`src/rtl/ps2_receiver.sv`:
```
// ps2_receiver: synchronises and glitch-filters the PS/2 pins, then deserialises and validates 11-bit frames.
// Accepted bytes are kept in a 4-byte history; per-frame accept/reject strobes last one cycle.
module ps2_receiver #(
   parameter int FILTER_LEN     = 8,
   parameter int TIMEOUT_CYCLES = 100000
) (
   input  logic        CLOCK_50,
   input  logic        reset,
   input  logic        PS2_CLK,
   input  logic        PS2_DAT,
   output logic [31:0] received_data,
   output logic [7:0]  byte_data,
   output logic        byte_valid,
   output logic        frame_error
);
   localparam int FW = $clog2(FILTER_LEN + 1);
   localparam int TW = $clog2(TIMEOUT_CYCLES + 1);
   localparam logic [1:0] IDLE   = 2'd0;
   localparam logic [1:0] DATA   = 2'd1;
   localparam logic [1:0] PARITY = 2'd2;
   localparam logic [1:0] STOP   = 2'd3;

   logic [1:0]    clk_s, dat_s;
   logic          fclk, fall;
   logic [FW-1:0] fcnt;
   logic [1:0]    state;
   logic [2:0]    cnt;
   logic [7:0]    sh;
   logic          par;
   logic [TW-1:0] tcnt;
   logic          dat;

   assign dat = dat_s[1];

   // fall is registered alongside fclk, so it is high exactly in the first cycle fclk reads 0
   always_ff @(posedge CLOCK_50 or posedge reset) begin
      if (reset) begin
         clk_s <= 2'b11;
         dat_s <= 2'b11;
         fclk  <= 1'b1;
         fcnt  <= '0;
         fall  <= 1'b0;
      end else begin
         clk_s <= {clk_s[0], PS2_CLK};
         dat_s <= {dat_s[0], PS2_DAT};
         fall  <= 1'b0;
         if (clk_s[1] == fclk)
            fcnt <= '0;
         else if (fcnt == FW'(FILTER_LEN - 1)) begin
            fclk <= clk_s[1];
            fcnt <= '0;
            fall <= fclk;
         end else
            fcnt <= fcnt + 1'b1;
      end
   end

   always_ff @(posedge CLOCK_50 or posedge reset) begin
      if (reset) begin
         state         <= IDLE;
         cnt           <= '0;
         sh            <= '0;
         par           <= 1'b0;
         tcnt          <= '0;
         received_data <= '0;
         byte_data     <= '0;
         byte_valid    <= 1'b0;
         frame_error   <= 1'b0;
      end else begin
         byte_valid  <= 1'b0;
         frame_error <= 1'b0;
         tcnt        <= (fall || state == IDLE) ? '0 : tcnt + 1'b1;
         if (fall) begin
            case (state)
               IDLE: if (!dat) begin
                  state <= DATA;
                  cnt   <= '0;
               end
               DATA: begin
                  sh  <= {dat, sh[7:1]};
                  cnt <= cnt + 1'b1;
                  if (cnt == 3'd7) state <= PARITY;
               end
               PARITY: begin
                  par   <= dat;
                  state <= STOP;
               end
               default: begin
                  state <= IDLE;
                  if (dat && (^sh ^ par)) begin
                     byte_data     <= sh;
                     received_data <= {received_data[23:0], sh};
                     byte_valid    <= 1'b1;
                  end else
                     frame_error <= 1'b1;
               end
            endcase
         end else if (state != IDLE && tcnt == TW'(TIMEOUT_CYCLES - 1)) begin
            state       <= IDLE;
            frame_error <= 1'b1;
         end
      end
   end
endmodule

```
`config.mk`:
```
export PLATFORM = ihp-sg13g2
export DESIGN_NAME = ps2_receiver
export DESIGN_NICKNAME = d
export VERILOG_FILES = /design/src/rtl/ps2_receiver.sv
export SDC_FILE = /design/constraint.sdc
export NUM_CORES = 1
export LEC_CHECK = 0
export BUFFER_PORTS_ARGS = -buffer_cell sg13g2_buf_2
export CAP_MARGIN = 20
export CORE_UTILIZATION = 57
export DETAILED_ROUTE_END_ITERATION = 8
export GPL_TIMING_DRIVEN = 0
export HOLD_SLACK_MARGIN = 0.03
export PLACE_DENSITY = 0.87
export SYNTH_ARGS = -nofsm -noshare
export SYNTH_HDL_FRONTEND = slang
export SYNTH_SLANG_ARGS = --single-unit
export TNS_END_PERCENT = 30
```
`constraint.sdc`:
```
create_clock -name CLOCK_50 -period 2.1 [get_ports CLOCK_50]
set_input_delay 0 -clock CLOCK_50 [delete_from_list [all_inputs] [get_ports CLOCK_50]]
set_output_delay 0 -clock CLOCK_50 [all_outputs]
set_load 0.05 [all_outputs]
```
# Word level (Yosys, flattened, before mapping)
# Index checks and enable logic that the tools add are counted.
totals:
  word_cells: 63
  inputBits: 4
  reg_bits: 83
  output_inout_bits: 42
classes:
  reduce_logical: 15
  n_eq_ne: 9
  mux: 19
  bitwise: 3
  addsub: 3
ops:
  columns: ["op", "n"]
  rows:
  - ["adder 17 x 1 -> 17 bit (second input constant)", 1]
  - ["equality test 17 bit (second input constant)", 1]
  - ["2-to-1 mux 17 bit", 1]
  - ["2-to-1 mux 1 bit", 9]
  - ["AND reduction 3 bit", 3]
  - ["2-to-1 mux 2 bit", 4]
  - ["2-to-1 mux 4 bit", 2]
  - ["XOR reduction 8 bit", 1]
  - ["!= test 3 bit (second input constant)", 2]
  - ["one-hot mux 2 bit (3 select lines)", 1]
  - ["one-hot mux 3 bit (2 select lines)", 1]
  - ["AND reduction 2 bit", 3]
  - ["nonzero test 2 bit", 3]
  - ["adder 4 x 1 -> 4 bit (second input constant)", 1]
  - ["equality test 4 x 3 -> 1 bit (second input constant)", 1]
  - ["adder 3 x 1 -> 3 bit (second input constant)", 1]
  - ["equality test 3 bit (second input constant)", 1]
  - ["2-to-1 mux 3 bit", 1]
  - ["OR reduction 3 bit", 1]
  - ["equality test 2 x 1 -> 1 bit (second input constant)", 1]
  - ["equality test 2 bit (second input constant)", 1]
  - ["logical AND 1 bit", 2]
  - ["zero test 2 bit", 1]
  - ["!= test 2 bit (second input constant)", 1]
  - ["other kinds (4)", 5]

# Longest topological paths before layout
# Gate-level depths: netlist of run 1.
logic_depth:
  depth_word: 6
  mapped_depth: 8
  mapped_depth_nobuf: 5

# Worst setup path after synthesis of run 1
# No wires, ideal clock.
synth_timing:
  path_type: "reg-to-reg"
  from: "register sh[1]"
  to: "register received_data[0]"
  required_ps: 1979
  synth_period_minus_slack_ps: 1159
  arrival_time_ps: 1038
  path_slack_ps: 941
  setup_ps: 121
  path_stages_with_launch: 8
  path_cell_list: "dfrbpq_1 > xnor2_1 > xnor2_1 > xnor2_1 > mux2_1 > buf_8 > buf_16 > mux2_1"
synth_between:
  elab_chain_cells: 4
synth_lines:
  columns: ["element", "line", "source"]
  rows:
  - ["start, declared", "28", "logic [7:0] sh;"]
  - ["start signal, assigned", "80", "sh <= {dat, sh[7:1]};"]
  - ["XOR reduction 8 bit", "90", "if (dat && (^sh ^ par)) begin"]
  - ["bitwise XOR 1 bit", "90", null]
  - ["logical AND 1 bit", "90", null]
  - ["AND reduction 3 bit (no source line)", null, null]
  - ["end signal, assigned", "92", "received_data <= {received_data[23:0], sh};"]
  - ["end, declared", "11", "output logic [31:0] received_data,"]
# No other way between the ends.
# A chain may end at the register's enable or synchronous reset.

# Worst setup path after layout of run 1
layout_timing:
  from: "register state[0]"
  to: "register received_data[28]"
layout_between:
  elab_chain_cells: 4
  word_cells_on_any_way: 6
  classes_between: "eq/ne: 2; bitwise: 1; reduce/logical: 3"
layout_lines:
  columns: ["element", "line", "source"]
  rows:
  - ["start, declared", "26", "logic [1:0] state;"]
  - ["start signal, assigned", "60", "state <= IDLE;"]
  - ["start signal, assigned", "76", "state <= DATA;"]
  - ["start signal, assigned", "82", "if (cnt == 3'd7) state <= PARITY;"]
  - ["equality test 2 bit, or another cell as far along", "74", "case (state)"]
  - ["OR reduction 3 bit (no source line) *", null, null]
  - ["inverter 1 bit (no source line) *", null, null]
  - ["AND reduction 3 bit (no source line) *", null, null]
# Every way passes the cells marked *; elsewhere a longest branch is shown, timed or not.

==> results by group, run 1 <==
Run status
  • Status: complete, but fails checks
  • Failing checks: fanout limit

Clock tree
  • Num CTS Buffers: 17
  • H-tree depth: 4
  • Post-CTS Setup Repair Bufs: 0
  • Clk pin slew, worst setup/hold paths: 0.03 ns
  • Resize count post-CTS: 0
  • CTS tree: done
  • Later-pin clock latency in the skew report: between 0.3 and 0.4 ns
  • Clock root buffer: buf_4
  • Hold Buf Count CTS: 2
  • CTS Buffer Depth: 2
  • Clk sinks: 75

Timing
  • Maximum clock rate: between 600 and 700 MHz
  • Fin. max-slew vios: 0
  • Worst slew margin: between 80% and 90%
  • Setup-failing EPs final: 0
  • Min cycle time layout: roughly 1.6 ns
  • RSZ-0062 raised after global routing: no
  • Number of max-fanout violations in the final report: 1
  • Setup_tns: 0 ns
  • Final worst setup slack: approximately 0.5 ns
  • Tcrit/Tclk final: between 70 and 80%
  • Endpoints failing hold: 0
  • Final Skew: about 0.0026 ns
  • Slew @ Worst Pin: just under 0.4 ns

Detailed routing
  • Drt pass-1 iters: 4
  • Number of vias per cell: 5.91
  • DR vias: between 2000 and 2500
  • Initial DRC Count: 127
  • Post-DRT Antenna Nets: 0
  • Wire length per cell: 24.3 um
  • Final WL: 8520 um
  • DRC errors left: 0

Synthesis
  • Avg Inst Size Synth: roughly 23 um2
  • Net Count, Synth: 266
  • Synth Cell Area: roughly 0.0059 mm2
  • Synth Warn #: 1
  • Synth Instances: 262
  • Register bit total from synthesis: 75
  • Count of different cell masters after synthesis: 27
  • Register area share after synthesis: just over 60%

Placement
  • Pre-CTS setup slack: about 0.53 ns
  • DP HPWL: 6300 um
  • IO Port Bufs: 45
  • Placed Cells: 327
  • GP Congestion: roughly 0.52

Power and ir drop
  • Sw Ratio: 14.6%
  • Comb pwr share: between 3 and 4%
  • Net Sw Power: about 450 uW
  • Lkg Pwr: about 0.24 uW
  • P_int: 2600 uW
  • Cell Pwr Density: approximately 440 mW/mm2
  • Sequential Power Share: between 60% and 70%
  • VDD IR max: about 3000 uV
  • Power Total: about 3100 uW
  • Clock power share: a little under a third

Worst hold path
  • Worst min path class: input pin to flip-flop
  • Worst hold path depth: 3

GRT
  • All-layer global routing usage: approximately 6.7%
  • First-pass GRT wire length: 14100 um
  • Vias in the first global route: between 2000 and 2500
  • Largest net degree at the start of global routing: 17
  • Antenna violations before repair: 0
  • GR Overflow Total: 0

Die
  • Core ar.: 0.0100 mm2
  • Well Taps: 0
  • Height of the die: 137 um
  • Die Width: around 140 um
  • Die footprint: 0.0188 mm2
  • Row cnt: 26
  • I/O Pins: 46
  • Initial Util: between 50% and 60%

Final layout
  • Layout net count: around 350
  • Most frequent cells in the layout: dfrbpq_1, buf_2, mux2_1, nor2_1, buf_1
  • Synth-to-Final Area Change: 16.9%
  • Antenna cells: 0
  • Most common cell after layout, fill and taps aside: dfrbpq_1
  • Share of layout cells above drive strength 1: between 15 and 20%
  • Final non-filler cell total: between 300 and 400

Setup path
  • CP required: roughly 2.3 ns
  • Worst setup SP type: flip-flop
  • CP max FO: 8
  • CP Class: flip-flop to flip-flop
  • Reg2Reg Depth: 9
  • Setup crit end kind: flip-flop
  • Critical path arrival: ~1.8 ns

Job
  • Number of max-cap violations: 0
worst paths after layout:
path | end | from | slack [ns]
setup / recovery | received_data[28]$_DFFE_PP0P_ | state[0]$_DFFE_PP0P_ | 0.51
hold / removal | clk_s[0]$_DFF_PP1_ | PS2_CLK | 0.13
setup reg to reg | received_data[28]$_DFFE_PP0P_ | state[0]$_DFFE_PP0P_ | 0.51
hold reg to reg | clk_s[1]$_DFF_PP1_ | clk_s[0]$_DFF_PP1_ | 0.19
max in group asynchronous | fcnt[3]$_DFF_PP0_ | reset | 1.56
min in group asynchronous | sh[4]$_DFFE_PP0P_ | reset | 0.15
area by class of cell:
| class | count | area (um2) |
|---|---|---|
| Multi-Input combinational cell | 156 | 1920 |
| Sequential cell | 75 | 3670 |
| Inverter | 15 | 81.6 |
| Buffer | 16 | 254 |
| Clock buffer | 17 | 392 |
| Timing Repair Buffer | 67 | 586 |
| Clock inverter | 5 | 27.2 |
| Fill cell | 432 | 3060 |
cell usage after synthesis (all sizes together):
| cell type | number | share of area, % |
|---|---|---|
| a21o | 1 | 0.21 |
| inv | 15 | 1.4 |
| or4 | 2 | 0.49 |
| xor2 | 6 | 1.5 |
| dfrbpq | 75 | 62 |
| a22oi | 3 | 0.55 |
| xnor2 | 20 | 4.9 |
| o21ai | 9 | 1.4 |
| nand2b | 2 | 0.31 |
| nand2 | 15 | 1.9 |
| mux2 | 43 | 13 |
| nand3 | 7 | 1.1 |
| or2 | 1 | 0.15 |
| a21oi | 1 | 0.15 |
| nor2 | 32 | 3.9 |
| and4 | 1 | 0.24 |
| nor4 | 3 | 0.55 |
| nor3 | 3 | 0.58 |
| and3 | 3 | 0.64 |
| nand4 | 3 | 0.55 |
| or3 | 1 | 0.21 |
| buf | 16 | 4.3 |
state kept, by name, indices dropped and copies added, names as in the netlist:
register,flops
state,2
dat_s,2
cnt,3
sh,8
tcnt,17
byte_valid,1
frame_error,1
received_data,32
fall,1
clk_s,2
fcnt,4
par,1
fclk,1
routing by layer:
layer   vias to the layer above  part of all wire, %  global-route usage (%)  wire (um)
Metal5                        -                    0                       0          0
Metal1                     1109                    -                       -          -
Metal4                        0                  2.7                  0.0245        232
Metal3                       36                   44                    10.3       3730
Metal2                      929                   53                    17.5       4560
logic make-up (layout without fill, tap and decap cells):
logic type / count (synthesis) / after routing / synth area share (%)
DFF: 75 / 75 / 61.9
and+or+nand+nor: 73 / 73 / 10.6
muxes: 43 / 43 / 13.2
buffers and inverters: 31 / 120 / 5.66
xor gates and xnor gates: 26 / 26 / 6.36
AOI/OAI and AO/OA: 14 / 14 / 2.29
metrics by stage:
step,util (%),cell area (um2),hold slack [ns]
6_report,69.4,6940,0.133
3_5_place_dp,64.9,6490,0.110
5_1_grt,69.4,6940,0.118
2_1_floorplan,-,5930,0.0508
3_3_place_gp,63.4,6340,0.109
4_1_cts,69.4,6940,0.119
critical path, cell delays in order (launching register included):
cell      delay (ns)
dfrbpq_1        0.17
buf_4           0.09
buf_1           0.16
nand3_1         0.17
or3_1           0.18
mux2_1          0.13
buf_8           0.10
buf_16          0.08
buf_1           0.19
mux2_1          0.19
power by group through the flow:
stage | clock network [uW] | logic [uW] | registers, uW
floorplan | 0 | 67.5 | 2030
global placement | 0 | 83.0 | 2030
detailed placement | 0 | 98.1 | 2030
CTS | 961 | 100 | 2010
global route | 1030 | 115 | 2010
finish | 944 | 99.1 | 2010
(Power assumes the default switching activity.)
==> inputs of run 2 (changes only) <==
ABC_AREA = 1   (was not set)
CORE_UTILIZATION = 56   (was 57)
PLACE_DENSITY = 0.86   (was 0.87)
clock period = 1.65 ns   (was 2.1 ns; I/O delays follow)
==> results by group, run 2 <==
Detailed routing
  • WL Metal4: slightly below 300 um
  • Metal2 WL: 4900 um
  • Initial DRC Count: between 150 and 200
  • Top sig layer: Metal4
  • Final WL: approximately 9100 um
  • Number of vias per cell: 5.77
  • Wire length per cell: around 22 um
  • DRC errors left: 0
  • DR WL Metal3: just under 4000 um
  • Post-DRT Antenna Nets: 0
  • Drt pass-1 iters: 5
  • DR vias: ~2300

Power and ir drop
  • Sw Ratio: around 15%
  • P_int: around 3300 uW
  • Sequential Power Share: 66.0%
  • Lkg Pwr: about 0.24 uW
  • Comb pwr share: 3.4%
  • Clock power share: 30.7%
  • Net Sw Power: approximately 560 uW
  • Cell Pwr Density: about 570 mW/mm2
  • VDD IR max: around 4000 uV

Die
  • Die footprint: 0.0184 mm2
  • Core ar.: between 0.009 and 0.01 mm2
  • Height of the die: roughly 140 um
  • Row cnt: 26
  • Well Taps: 0
  • I/O Pins: 46
  • Initial Util: 57.6%
  • Die Width: 136 um

Job
  • Number of max-cap violations: 0

GRT
  • All-layer global routing usage: 7.21%
  • Vias in the first global route: 2453
  • First-pass GRT wire length: ~15000 um
  • Antenna violations before repair: 0
  • GR Overflow Total: 0
  • Largest net degree at the start of global routing: 17

Placement
  • IO Port Bufs: between 40 and 50
  • DP HPWL: 6880 um
  • GP Congestion: between 0.4 and 0.5
  • Placed Cells: roughly 380

Final layout
  • Synth-to-Final Area Change: 19.1%
  • Share of layout cells above drive strength 1: about a fifth
  • Top reg by flops: received_data
  • Most common cell after layout, fill and taps aside: dfrbpq_1
  • Antenna cells: 0
  • Largest regs: received_data: 32 flops, tcnt: 17 flops, sh: 8 flops
  • Final non-filler cell total: 403
  • Most frequent cells in the layout: dfrbpq_1, buf_2, inv_1, nor2_1, nand2_1
  • Layout net count: ~400
  • Max FFs per register: 32

Setup path
  • Worst setup SP type: flip-flop
  • CP required: approximately 1.9 ns
  • CP Class: flip-flop to flip-flop
  • Critical path arrival: about 1.8 ns
  • Setup crit end kind: flip-flop
  • CP max FO: 8

Synthesis
  • Synth top area share: 64.7%
  • Post-synthesis xor/xnor area fraction: ~2.3%
  • Register bit total from synthesis: between 70 and 80
  • Register area share after synthesis: between 60 and 70%
  • Count of different cell masters after synthesis: 21
  • Synth Warn #: 1
  • Compound-Gate Fraction of Synth Area: 6.86%
  • Synth Instances: around 300
  • Post-synth top cells: dfrbpq_1, inv_1, nor2_1
  • Main combinational cell family by area after synthesis: simple AND/OR/NAND/NOR gates
  • Most common cell in the synthesized netlist: dfrbpq_1
  • Most area-hungry cell type in the Yosys netlist: dfrbpq_1
  • Ys flop type: dfrbpq_1
  • Synth Cell Area: approximately 0.0057 mm2
  • Net Count, Synth: between 300 and 400
  • Avg Inst Size Synth: ~18 um2
  • Simple-gate share of the synthesized area: 16.1%
  • Top cells by area, synth: dfrbpq_1, nor2_1, inv_1
  • Post-synthesis mux area share: under 10%

Timing
  • Tcrit/Tclk final: a little over 90%
  • Number of max-fanout violations in the final report: 1
  • Setup_tns: 0 ns
  • Final Skew: approximately 0.0058 ns
  • Min cycle time layout: roughly 1.5 ns
  • Worst slew margin: 89.6%
  • Setup-failing EPs final: 0
  • Slew @ Worst Pin: ~0.26 ns
  • RSZ-0062 raised after global routing: no
  • Maximum clock rate: approximately 650 MHz
  • Fin. max-slew vios: 0
  • Endpoints failing hold: 0

Clock tree
  • Later-pin clock latency in the skew report: approximately 0.33 ns
  • Num CTS Buffers: 17
  • Clk sinks: 75
  • CTS Buffer Depth: 2
  • Clock root buffer: buf_4
  • CTS tree: done
  • Clk pin slew, worst setup/hold paths: around 0.030 ns
  • H-tree depth: 4

Run status
  • Failing checks: fanout limit
  • Status: complete, but fails checks

Worst hold path
  • Worst min path class: input pin to flip-flop
==> run 2: area by class of cell <==
type                       instances  area [um2]
buffer                            16         120
clock inverter                     5        27.2
multi-input combinational        175        1650
fill                             442        3090
inverter                          43         234
timing repair buffer              72         660
clock buffer                      17         392
sequential                        75        3680
==> run 2: cells by family after synthesis <==
logic type             after synthesis
buffers and inverters               59
AND/OR/NAND/NOR                    111
XOR/XNOR                             9
flip-flops                          75
AO/OA/AOI/OAI                       43
multiplexers                        12
==> run 2: power groups by stage <==
stage	sequential, uW	clock [uW]	combinational, uW
6_report	2560	1190	131
4_1_cts	2550	1210	132
3_3_place_gp	2590	0	106
3_5_place_dp	2580	0	126
5_1_grt	2560	1290	151
2_1_floorplan	2580	0	86.2
==> run 2: per-layer routing <==
metal	vias up	track usage [%]
Metal5	-	0
Metal4	0	0.230
Metal3	43	10.7
Metal2	1053	18.8
Metal1	1228	-
==> run 2: timing repair <==
action / in CTS / in global routing
setup buffers: 0 / 3
hold buffers: 3 / 0
pin swaps: 0 / 4
hold endpoints to repair: 3 / 0
resized for setup: 2 / 8
endpoints found under the setup margin: 23 / 25
==> run 2: through the flow <==
stage	hold WS [ns]	power [uW]	cell area [um2]	worst slack, ns	util (%)
after floorplan	0.0508	2670	5680	0.138	-
after global placement	0.111	2690	6090	-0.333	61.8
after detailed placement	0.110	2710	6240	-0.123	63.3
after CTS	0.125	3900	6720	0.0145	68.1
after global routing	0.118	4000	6770	0.0211	68.6
final	0.138	3870	6770	0.109	68.6
==> run 2: final timing paths <==
kind	slack (ns)	start	cells after the start	to
min reg2reg	0.19	dat_s[0]$_DFF_PP1_	0	dat_s[1]$_DFF_PP1_
max	0.11	sh[6]$_DFFE_PP0P_	11	received_data[12]$_DFFE_PP0P_
min	0.14	PS2_DAT	3	dat_s[0]$_DFF_PP1_
max in group asynchronous	0.50	reset	7	tcnt[5]$_DFF_PP0_
min in group asynchronous	0.41	reset	4	sh[7]$_DFFE_PP0P_
max reg2reg	0.11	sh[6]$_DFFE_PP0P_	11	received_data[12]$_DFFE_PP0P_
==> run 2: critical path: stages (launching register included) <==
cell and delay [ns]:
dfrbpq_2 0.20, xor2_1 0.14, xnor2_1 0.12, xnor2_1 0.11
xnor2_1 0.11, nand2_1 0.08, nor2b_1 0.06, buf_2 0.09
buf_4 0.11, buf_2 0.09, buf_4 0.12, mux2_1 0.17
==> inputs of run 3 (changes only) <==
MAX_ROUTING_LAYER = Metal4   (was not set)
==> results by group, run 3 (same netlist as run 2, synthesis figures left out) <==
Run status
  • Status: complete, but fails checks
  • Failing checks: fanout limit

Die
  • I/O Pins: between 40 and 50
  • Height of the die: 136 um
  • Core ar.: ~0.0099 mm2
  • Die footprint: 0.0184 mm2
  • Row cnt: 26
  • Initial Util: around 58%
  • Die Width: 136 um
  • Well Taps: 0

Placement
  • GP Congestion: 0.555
  • Placed cell area: about 0.0062 mm2
  • DP HPWL: between 6000 and 7000 um
  • IO Port Bufs: 45
  • Pre-CTS setup slack: -0.123 ns

Timing
  • Slew @ Worst Pin: 0.260 ns
  • Endpoints failing hold: 0
  • Maximum clock rate: roughly 660 MHz
  • RSZ-0062 raised after global routing: no
  • Worst slew margin: 89.6%
  • Min cycle time layout: 1.51 ns
  • Final worst setup slack: roughly 0.14 ns
  • Fin. max-slew vios: 0
  • Number of max-fanout violations in the final report: 1
  • Tcrit/Tclk final: between 90% and 100%
  • Final Skew: around 0.0018 ns
  • Setup-failing EPs final: 0

Clock tree
  • CTS tree: done
  • Clk pin slew, worst setup/hold paths: ~0.030 ns
  • Clock root buffer: buf_4
  • Later-pin clock latency in the skew report: about 0.33 ns
  • Clk sinks: between 70 and 80
  • CTS Buffer Depth: 2
  • Num CTS Buffers: 17
  • H-tree depth: 4

Detailed routing
  • Post-DRT Antenna Nets: 0
  • DR vias: ~2300
  • Number of vias per cell: between 5 and 6
  • DRC errors left: 0
  • Wire length per cell: 22.6 um
  • Final WL: between 9000 and 10000 um
  • Drt pass-1 iters: 4
  • Initial DRC Count: 180

GRT
  • Vias in the first global route: roughly 2500
  • Largest net degree at the start of global routing: 17
  • GR Overflow Total: 0
  • All-layer global routing usage: roughly a tenth
  • First-pass GRT wire length: 14700 um
  • Antenna violations before repair: 0

Final layout
  • Multi-input gate area: around 0.0017 mm2
  • Share of layout cells above drive strength 1: 19.7%
  • Most frequent cells in the layout: dfrbpq_1, buf_2, inv_1, nor2_1, nand2_1
  • Antenna cells: 0
  • Seq. cell area: around 0.0037 mm2
  • Top reg by flops: received_data
  • Max FFs per register: 32
  • Design Area, Final: 0.00677 mm2
  • Fill count: 440
  • Core Util, Final: approximately two thirds
  • Most common cell after layout, fill and taps aside: dfrbpq_1
  • Largest regs: received_data: 32 flops, tcnt: 17 flops, sh: 8 flops
  • Layout net count: roughly 400
  • Synth-to-Final Area Change: 19.1%

Setup path
  • Worst-path cell chain: xor2_1 -> xnor2_1 -> xnor2_1 -> xnor2_1 -> nand2_1 -> nor2b_1 -> buf_2 -> buf_4 -> buf_2 -> buf_8 -> mux2_1
  • Reg2reg start: sh[7]$_DFFE_PP0P_
  • CP Class: flip-flop to flip-flop
  • Setup crit end kind: flip-flop
  • CP peak stage delay: about 0.20 ns
  • R2R Setup Slk: between 0.1 and 0.15 ns
  • CP max FO: 8
  • R2r endpoint: received_data[12]$_DFFE_PP0P_
  • Slowest cell on crit path: dfrbpq_2
  • Worst setup SP type: flip-flop
  • CP required: between 1.5 and 2 ns
  • CP most frequent cell: xnor2_1
  • Reg2Reg Depth: 11
  • Critical path arrival: 1.72 ns

Worst hold path
  • Worst hold path depth: 3
  • Worst min path class: input pin to flip-flop
  • HP Start: PS2_DAT
  • Worst hold path endpoint: dat_s[0]$_DFF_PP1_

Power and ir drop
  • Cell Pwr Density: between 500 and 600 mW/mm2
  • Power Total: slightly below 4000 uW
  • VDD IR max: approximately 4000 uV
  • Lkg Pwr: approximately 0.24 uW

Job
  • Number of max-cap violations: 0
[run 3: cell types whose count changed in the layout (fill, tap and decap cells not counted), sizes merged]
cell  previous run  this run
buf            102       101
[run 3: routing by layer]
metal	wire, um	track usage (%)	part of all wire (%)
Metal2	5010	19.2	55
Metal3	3830	10.5	42
Metal4	233	0.230	2.6
Metal5	0	-	0
[run 3: stage by stage]
stage                     setup TNS (ns)  hold WS [ns]  instances
after floorplan                        0        0.0508        309
after global placement            -24.14         0.111        354
after detailed placement          -0.928         0.110        375
after CTS                              0         0.125        400
after global routing                   0         0.108        402
final                                  0         0.133        402
[run 3: worst max path at each step]
stage | start | end | slack, ns | cells past startpoint
finish | sh[7]$_DFFE_PP0P_ | received_data[12]$_DFFE_PP0P_ | 0.14 | 11
global route | tcnt[1]$_DFF_PP0_ | tcnt[16]$_DFF_PP0_ | 0.004 | 10
CTS | sh[6]$_DFFE_PP0P_ | received_data[12]$_DFFE_PP0P_ | 0.01 | 11
detailed placement | sh[6]$_DFFE_PP0P_ | received_data[12]$_DFFE_PP0P_ | -0.12 | 11
global placement | reset | fcnt[0]$_DFF_PP0_ | -0.33 | 2
floorplan | reset | byte_valid$_DFF_PP0_ | 0.14 | 1
[run 3: area by class of cell]
type                            count  share of cell area, %
Sequential cell                    75                   54.4
Buffer                             16                   1.77
Multi-Input combinational cell    175                   24.5
Inverter                           43                   3.46
Clock inverter                      5                  0.402
Timing Repair Buffer               71                   9.76
Clock buffer                       17                   5.79
[run 3: critical path, delay by kind of cell, from the launching register on]
family	cells	cell delay (ns)
flip-flops	1	0.20
AND/OR/NAND/NOR	2	0.15
multiplexers	1	0.16
buffers and inverters	4	0.39
XOR/XNOR	4	0.48
[run 3: report_power, final]
group | internal [uW] | switching (uW)
registers | 2530 | 23.3
clock network | 739 | 452
logic | 41.0 | 90.2
[run 3: timing repair]
item                       in CTS  in global routing
pin swaps                       0                  3
setup endpoints to repair      23                 26
setup buffers                   0                  2
hold endpoints to repair        3                  0
gates resized for setup         2                  9
hold buffers                    3                  0
